File: src/rtl/dualrail_rx.sv
// dualrail_rx: dual-rail bit-serial link receiver; four-phase per-bit ack, word assembly, consumer handoff
module dualrail_rx #(
    parameter int NBITS       = 4,
    parameter int SYNC_STAGES = 2,
    parameter int TIMEOUT     = 255
) (
    input  logic             clk,
    input  logic             reset,
    input  logic             Dt,
    input  logic             bit0,
    input  logic             bit1,
    output logic             ack,
    output logic             senack,
    output logic [NBITS-1:0] data,
    output logic             valid,
    input  logic             rd_ack,
    output logic             err
);
    localparam int CW = $clog2(NBITS + 1);
    localparam int TW = $clog2(TIMEOUT + 1);

    typedef enum logic [2:0] {IDLE, WAIT_BIT, ACK_HI, DONE, SEN, ERR} state_t;

    state_t                 state, state_n;
    logic [SYNC_STAGES-1:0] sync0, sync1, synct;
    logic                   s0, s1, sdt, timeout;
    logic [CW-1:0]          count, count_n;
    logic [TW-1:0]          timer, timer_n;
    logic [NBITS-1:0]       data_n;
    logic                   ack_n, senack_n, valid_n, err_n;

    assign s0      = sync0[SYNC_STAGES-1];
    assign s1      = sync1[SYNC_STAGES-1];
    assign sdt     = synct[SYNC_STAGES-1];
    assign timeout = timer == TW'(TIMEOUT - 1);

    always_ff @(posedge clk or negedge reset) begin
        if (!reset) begin
            sync0  <= '0;
            sync1  <= '0;
            synct  <= '0;
            state  <= IDLE;
            count  <= '0;
            timer  <= '0;
            data   <= '0;
            ack    <= 1'b0;
            senack <= 1'b0;
            valid  <= 1'b0;
            err    <= 1'b0;
        end else begin
            sync0  <= {sync0[SYNC_STAGES-2:0], bit0};
            sync1  <= {sync1[SYNC_STAGES-2:0], bit1};
            synct  <= {synct[SYNC_STAGES-2:0], Dt};
            state  <= state_n;
            count  <= count_n;
            timer  <= timer_n;
            data   <= data_n;
            ack    <= ack_n;
            senack <= senack_n;
            valid  <= valid_n;
            err    <= err_n;
        end
    end

    // Abort on Dt loss outranks every rail event; timeout is the lowest priority.
    always_comb begin
        state_n  = state;
        count_n  = count;
        data_n   = data;
        ack_n    = ack;
        senack_n = senack;
        valid_n  = valid;
        err_n    = 1'b0;
        case (state)
            IDLE: begin
                if (sdt) begin
                    state_n = WAIT_BIT;
                    count_n = '0;
                end
            end
            WAIT_BIT: begin
                if (!sdt) begin
                    err_n   = 1'b1;
                    count_n = '0;
                    state_n = IDLE;
                end else if (s0 && s1) begin
                    err_n   = 1'b1;
                    state_n = ERR;
                end else if (s0 ^ s1) begin
                    data_n  = (data & ~(NBITS'(1) << count)) | (NBITS'(s1) << count);
                    ack_n   = 1'b1;
                    state_n = ACK_HI;
                end else if (timeout) begin
                    err_n   = 1'b1;
                    state_n = ERR;
                end
            end
            ACK_HI: begin
                if (!sdt) begin
                    err_n   = 1'b1;
                    ack_n   = 1'b0;
                    count_n = '0;
                    state_n = IDLE;
                end else if (!s0 && !s1) begin
                    ack_n   = 1'b0;
                    count_n = count + 1'b1;
                    valid_n = count_n == CW'(NBITS);
                    state_n = valid_n ? DONE : WAIT_BIT;
                end else if (timeout) begin
                    err_n   = 1'b1;
                    ack_n   = 1'b0;
                    state_n = ERR;
                end
            end
            DONE: begin
                if (rd_ack) begin
                    valid_n  = 1'b0;
                    senack_n = 1'b1;
                    state_n  = SEN;
                end
            end
            SEN: begin
                if (!sdt) begin
                    senack_n = 1'b0;
                    state_n  = IDLE;
                end
            end
            ERR: begin
                ack_n    = 1'b0;
                senack_n = 1'b0;
                state_n  = (!s0 && !s1 && !sdt) ? IDLE : ERR;
            end
            default: state_n = IDLE;
        endcase
        timer_n = (state_n == state && (state == WAIT_BIT || state == ACK_HI)) ? timer + 1'b1 : '0;
    end
endmodule

File: config.mk
export PLATFORM = asap7
export DESIGN_NAME = dualrail_rx
export DESIGN_NICKNAME = d
export VERILOG_FILES = /design/src/rtl/dualrail_rx.sv
export SDC_FILE = /design/constraint.sdc
export NUM_CORES = 1
export LEC_CHECK = 0
export BUFFER_PORTS_ARGS = -buffer_cell BUFx2_ASAP7_75t_R
export CAP_MARGIN = 10
export CORE_ASPECT_RATIO = 0.9
export CORE_MARGIN = 1
export CORE_UTILIZATION = 60
export CORNER = TC
export CTS_CLUSTER_SIZE = 20
export DETAILED_ROUTE_END_ITERATION = 8
export HOLD_SLACK_MARGIN = 2.0
export PLACE_DENSITY = 0.81
export SLEW_MARGIN = 40
export SYNTH_ARGS = -nofsm -noshare
export SYNTH_HDL_FRONTEND = slang
export SYNTH_SLANG_ARGS = --single-unit
File: constraint.sdc
# times in ps, capacitances in fF
create_clock -name clk -period 350 [get_ports clk]
set_clock_uncertainty 5 [all_clocks]
set_input_delay 105 -clock clk [delete_from_list [all_inputs] [get_ports clk]]
set_output_delay 105 -clock clk [all_outputs]
set_load 0.5 [all_outputs]
[Word-level counts from Yosys, hierarchy flattened]
Cells that the tools add are included.
Operators by class
  add/sub/neg operators: 2
  multiply operators: 0
  div/mod/pow operators: 0
  magnitude comparators: 0
  eq/ne operators: 19
  shift-type cells: 2
  muxes and demuxes: 39
  bitwise operators: 5
  reductions and logical operators: 18
Operator list (count)
  $mux W3: 14
  $ne A2 B2 Y1 const B: 9
  $pmux W3 S6: 1
  $mux W1: 17
  $reduce_and A4 Y1: 3
  $eq A3 B3 Y1 const B: 3
  $pmux W3 S3: 1
  $reduce_bool A3 Y1: 3
  $add A8 B1 Y8 const B: 1
  $eq A8 B8 Y1 const B: 1
  $mux W8: 1
  $eq A3 B2 Y1 const B: 2
  $pmux W1 S3: 2
  $reduce_and A5 Y1: 1
  $and A4 B4 Y4: 1
  $logic_and A1 B1 Y1: 4
  $ne A4 B4 Y1 const B: 1
  $not A4 Y4: 1
  $or A4 B4 Y4: 1
  $pmux W1 S2: 2
  $shl A1 B3 Y4: 1
  $shl A1 B3 Y4 const A: 1
  $add A3 B1 Y3 const B: 1
  $eq A3 B1 Y1 const B: 1
  other kinds (10): 12
Storage, ports and cells
  flip-flop bits (word level): 28
  bits in latches: 0
  RAM bits: 0
  bits in read-only memories: 0
  input port bits: 6
  output and inout bits: 8
  word-level logic and storage cells: 96
  memories: 0

[Logic depth before layout (Yosys ltp)]
Gate-level depths: netlist of the first run.
  word-level depth: 9
  gate-level depth with buffers: 7
  mapped depth without buffers: 5

[Worst setup path after synthesis of the first run]
Ideal clock, no wire load.
  path kind: flip-flop to flip-flop
  start point: reg state[1]
  end point: reg timer[0]
  arrival: 258.3 ps
  required time: 322.9 ps
  slack: 64.6 ps
  cell stages (with the launch flop): 6
  buffers on the path: 0
  period minus slack after synthesis: 285.4 ps
  path through: DFFASRHQNx1 > INVx2 > AND4x2 > AND3x1 > OA31x2 > AND4x2
Between the ends
  word-level cells in the longest chain between the ends: 8
RTL lines
  from (decl): RTL line 24  | state_t state, state_n;
  from (signal assigned): RTL line 54  | state <= state_n;
  $mux W3: RTL line 93, 109
  $mux W3: RTL line 89  | end else if (s0 ^ s1) begin
  $mux W3: RTL line 86  | end else if (s0 && s1) begin
  $mux W3: RTL line 82  | if (!sdt) begin
  $pmux W3 S6: RTL line 74  | case (state)
  $eq A3 B3 Y1: RTL line 135  | timer_n = (state_n == state && (state == WAIT_BIT || state == ACK_HI)) ? timer + 1'b1 : '0;
  $logic_and A1 B1 Y1 *: RTL line 135
  $mux W8 *: RTL line 135
  named net timer_n[0]: RTL line 28  | logic [TW-1:0] timer, timer_n;
  to (signal assigned): RTL line 56  | timer <= timer_n;
  to (decl): RTL line 28
The timed path passes the listed nets; every way through them passes the cells marked *.
A chain may end at the register's enable or synchronous reset.

[Final worst setup path of the first run]
  start point: reg sync0[1]
  end point: reg timer[5]
Between the ends
  word-level cells in the longest chain between the ends: 8
RTL lines
  from (decl): RTL line 25  | logic [SYNC_STAGES-1:0] sync0, sync1, synct;
  from (signal assigned): RTL line 51  | sync0 <= {sync0[SYNC_STAGES-2:0], bit0};
  $xor A1 B1 Y1 or $logic_not A1 Y1 (tied branches): RTL line 89, 104, 131
  $mux W3 or $logic_and A1 B1 Y1 (tied branches): RTL line 89, 104, 131
  $mux W3 (tied with other cells): RTL line 86
  $mux W3, on equally long branches: RTL line 82, 131, 99
  $pmux W3 S6 *: RTL line 74
  $eq A3 B3 Y1 *: RTL line 135
  $logic_and A1 B1 Y1 *: RTL line 135
  $mux W8 *: RTL line 135
  named net timer_n[5]: RTL line 28
Marks and branches as above.

==> flow_summary.ini, run 1 <==
[worst_setup_path]
r2r_cells = 5
end_kind = flop
required_ps = 380
rrSetupSlack_ps = 33
r2r_end = timer[5]
startpoint_type = flop
crit_path_max_fanout = 8
slowest_stage = DFFASRHQNx1
worstPathCellList = XNOR2x1 > AND5x1 > OR5x1 > AO22x2 > AND4x2
r2r_start = sync0[1]
critPathBufInv = 0
cp_slowest_stage_delay_ps = 103
crit_family = simple AND/OR/NAND/NOR gates
arrival_ps = 347
critical_path_class = reg2reg

[global_route]
grt_pass1_wl_um = 731
overflow = 0
grt_pass1_vias = 1575
globalRouteTotalUtil_pct = 7.86
grt_max_degree = 29

[clock_tree]
holdBufCountCts = 0
postCtsSetupBuffers = 0
clk_pin_slew_ps = 49
cts_tree = done
cts_resized = 0
cts_buffers = 3
clockBufferDepth = 2
clock-sinks = 28
htree_levels = 1
cts-root-buf = BUFx2
clk_latency_ps = 54

[timing]
fin_crit_sh_pct = 90.6
finalSetupViolCount = 0
fmax_mhz = 3150
hold_viol = 0
max_slew_margin_pct = 62.2
layout_min_cycle_time_ps = 317
holdWs_ps = 36.7
worst_slack_ps = 33.0
drv_slew = 0
rsz0062_at_grt = false
fin_tns_setup_ps = 0
tightest_slew_ps = 121

[layout]
syn_to_final_growth_pct = 12.8
antenna_cells = 0
finalNonFillerCells = 259
drive_gt1_share_pct = 27.4
layout.nets = 222
final_core_util_pct = 70.0

[synthesis]
synth_compound_area_share_pct = 17.5
synth.area.top_cells = DFFASRHQNx1 43%, AND4x2 4.2%, AO21x1 4.2%
synthAdderAreaFrac_pct = 0
yosys.area_share.xor_xnor_pct = 4.57
netlist.top_cell.by_area = DFFASRHQNx1
yosysWarnings = 1
synth-simple-area-share_pct = 27.3
ys_seq_area_share_pct = 42.7
synth_comb_area_leader = simple AND/OR/NAND/NOR gates
syn_area_per_cell_sq_um = 0.141
synth_cells = 176
synth_top_cell_area_share_pct = 42.7
synthDistinctLibCells = 35
ys_ff_latch = 28
synth_area_sq_um = 24.9

[place]
hpwl_um = 327
place_ws_ps = 45.4
place_congestion = 0.523
dp_cells = 255
port_buffers = 13

[floorplanning]
start_util_pct = 62.0
die_w_um = 8.78
dieArea_sq_um = 71.2
num_rows = 22
pin_count = 14
die_y_um = 8.11
core_area_sq_um = 40.1

[drt]
dr_total_vias = 1761
antenna_left = 0
drc_errors = 0
dr.pass1.iters = 4
wl_per_cell_um = 1.68
drtIter0Drc = 91
m2_length_um = 151
m4_wirelength_um = 60
viasPerCell = 6.80
m3_length_um = 217
wl_um = 435

[run]
max-cap-violations = 0

[run_status]
status = completed

[power]
peakVddDrop_mv = 3.96
p_leak_nw = 19.1
p_per_area_nw_per_um2 = 10700

[worst_hold_path]
hold_end = sync0[0]
holdPathStages = 1
hold_path.class = in2reg
worstHoldStart = bit0
-- placed cells by master (no fill, tap or decap), types with 3 or more instances in the layout --
cell type / Yosys / layout
OA21x2: 7 / 7
NOR2x1: 6 / 6
AO21x1: 12 / 12
TIEHIx1: 1 / 28
NAND2x1: 9 / 9
DFFASRHQNx1: 28 / 28
AND5x1: 4 / 4
AND4x2: 9 / 9
OR3x1: 11 / 11
AND3x1: 9 / 9
AOI21x1: 4 / 4
INVx1: 22 / 22
AND4x1: 5 / 5
XOR2x2: 6 / 6
OR4x1: 3 / 3
BUFx3: 1 / 4
AND2x2: 5 / 5
OR5x1: 3 / 3
OAI21x1: 7 / 7
BUFx2: 5 / 16
-- worst max path at each step --
stage                     startpoint  endpoint  slack, ps  depth (start not counted)
after floorplan             state[1]  timer[0]         65                          5
after global placement      sync1[1]   data[0]         49                          5
after detailed placement    sync1[1]   data[0]         45                          5
after CTS                   sync1[1]  timer[5]         37                          5
after global routing        sync1[1]  timer[3]         30                          5
final                       sync0[1]  timer[5]         33                          5
-- state kept, by name (all words and copies together), names as in the netlist --
register,count
valid,1
data,4
ack,1
senack,1
sync0,2
sync1,2
synct,2
count,3
state,3
err,1
timer,8
-- worst reg2reg max path: stages (launching register included) --
cell         delay (ps)
DFFASRHQNx1         103
XNOR2x1              40
AND5x1               51
OR5x1                29
AO22x2               33
AND4x2               39
-- logic make-up after synthesis --
logic type	count (synthesis)
AND/OR/NAND/NOR	69
AO/OA/AOI/OAI	38
buffers and inverters	33
flip-flops	28
XOR/XNOR	7
other	1
-- layer usage --
layer  GRT usage (%)  vias up  part of all wire (%)
M6                 0        0                     0
M1                 -      669                     -
M7                 0        -                     0
M2              19.8      930                    35
M5              1.63        0                   1.1
M3              15.5      152                    50
M4              1.45       10                    14
-- cell usage after synthesis, drive strengths merged --
cell type,instances
INV,24
OR5,4
AND3,10
AO21,12
AND2,5
OA31,1
OA211,2
AOI22,2
OR2,1
DFFASRHQN,28
XNOR2,1
OR3,11
OA21,7
AO22,1
AOI211,1
AOI21,4
OAI21,7
NOR2,6
NAND2,9
AND5,4
OR4,4
XOR2,6
TIEHI,1
AO211,1
NAND3,1
BUF,9
AND4,14
-- cell type report --
cell class | instances | area (sq um)
multi-input cells | 114 | 12.3
fillers | 200 | 12.0
flip-flops and latches | 28 | 10.6
repair buffers | 17 | 1.30
well taps | 44 | 1.28
tie cells | 28 | 1.22
inverters | 24 | 1.08
clock buffers | 3 | 0.219
clock inverters | 1 | 0.0729
-- per-stage QoR --
step	instance area, sq um	total power [mW]
floorplan	26.0	0.237
global placement	27.8	0.260
detailed placement	27.8	0.263
CTS	28.1	0.301
global route	28.1	0.313
finish	28.1	0.301
-- where the power goes --
group	switching, mW	internal (mW)	total [mW]
Combinational	0.0941	0.0696	0.164
Sequential	0.0120	0.0873	0.0993
Clock	0.0282	0.0102	0.0384
Power figures use the tool's default switching activity.
==> inputs of run 2 (changes only) <==
CTS_BUF_LIST = BUFx8_ASAP7_75t_R   (was default)
==> flow_summary.ini, run 2 (synthesis results as in run 1) <==
[run_status]
status = completed

[drt]
antenna_left = 0
drc_errors = 0
dr_total_vias = 1764
viasPerCell = 6.81
wl_um = 437
drtIter0Drc = 58
dr.pass1.iters = 2
wl_per_cell_um = 1.69

[clock_tree]
cts_resized = 0
cts-root-buf = BUFx8
clockBufferDepth = 2
holdBufCountCts = 0
clock-sinks = 28
clk_latency_ps = 47
postCtsSetupBuffers = 0
htree_levels = 1
clk_pin_slew_ps = 19
cts_buffers = 3
cts_tree = done

[timing]
rsz0062_at_grt = false
max_slew_margin_pct = 62.4
drv_slew = 0
fmax_mhz = 3230
finalSetupViolCount = 0
fin_tns_setup_ps = 0
tightest_slew_ps = 120
hold_viol = 0
layout_min_cycle_time_ps = 309
fin_crit_sh_pct = 88.3

[run]
max-cap-violations = 0

[worst_setup_path]
crit_path_max_fanout = 9
required_ps = 377
end_kind = flop
crit_path_start = sync1[1]
crit_family = flip-flops
critPathBufInv = 0
r2r_start = sync1[1]
startpoint_type = flop
arrival_ps = 336
critical_path_class = reg2reg
cp_slowest_stage_delay_ps = 98
worstPathCellList = XOR2x2 > AND5x1 > AND3x1 > AO21x1 > OA21x2
slowest_stage = DFFASRHQNx1

[layout]
largest-register = timer
largest_reg_flops = 8
drive_gt1_share_pct = 27.4
final_core_util_pct = 70.7
layout.nets = 222
antenna_cells = 0
final_cell_mix = 28 x DFFASRHQNx1, 28 x TIEHIx1, 22 x INVx1
syn_to_final_growth_pct = 14.1
reg.largest.list = timer (8), data (4)

[worst_hold_path]
hold_path.class = reg2reg
worstHoldStart = synct[0]

[global_route]
overflow = 0
gr-usage-m2_pct = 19.4
busiest_layer = M2
grt_pass1_wl_um = 741
use_m3_pct = 16.1
use_m4_pct = 1.50
grt_pass1_vias = 1592
grt_max_degree = 29
globalRouteTotalUtil_pct = 7.97

[floorplanning]
pin_count = 14
num_rows = 22
start_util_pct = 62.0
dieArea_sq_um = 71.2
die_y_um = 8.11
core_area_sq_um = 40.1
die_w_um = 8.78

[power]
peakVddDrop_mv = 3.80
p_int_uw = 188
combinationalPowerShare_pct = 50.7
p_leak_nw = 19.6
p_switching_uw = 135
seqPwrFrac_pct = 31.0
clkPwrFrac_pct = 18.3
p_sw_share_pct = 41.8
finalPower_uw = 324
p_per_area_nw_per_um2 = 11400

[place]
place_congestion = 0.523
port_buffers = 13
hpwl_um = 327
==> run 2: cell types whose count changed in the layout (fill, tap and decap cells not counted) <==
cell   change
BUFx2      -3
BUFx8      +3
==> run 2: routing by layer <==
layer	vias up	wire length, um
M5	0	6
M7	-	0
M2	959	161
M4	8	50
M1	670	-
M3	127	219
M6	0	0
==> run 2: path summary, 6_finish.rpt <==
kind                                  to  slack (ps)  depth (start not counted)
worst min register to register  synct[1]          42                          1
min in group asynchronous        data[2]          69                          1
max in group asynchronous       timer[1]         242                          1
worst max register to register   data[0]          41                          5
worst min-delay path            synct[1]          42                          1
worst max-delay path             data[0]          41                          5
==> run 2: per-stage QoR <==
step,hold slack (ps),setup slack [ps],std cells,area (sq um)
final,42.1,40.8,259,28.4
after global routing,43.3,35.1,259,28.4
after floorplan,41.6,64.6,203,26.0
after CTS,43.1,43.1,259,28.4
after global placement,42.6,49.4,255,27.8
after detailed placement,43.6,45.4,255,27.8
==> run 2: area by class of cell <==
cell class              instances  area, sq um
tie cells                      28         1.22
clock inverters                 1       0.0729
repair buffers                 17         1.30
fillers                       193         11.7
well taps                      44         1.28
inverters                      24         1.08
multi-input cells             114         12.3
clock buffers                   3        0.525
flip-flops and latches         28         10.6
==> run 2: power groups by stage <==
stage	sequential, mW	clock [mW]	combinational, mW
final	0.100	0.0593	0.164
after global routing	0.101	0.0627	0.171
after CTS	0.100	0.0610	0.163
after detailed placement	0.102	0	0.161
after global placement	0.101	0	0.159
after floorplan	0.101	0	0.136
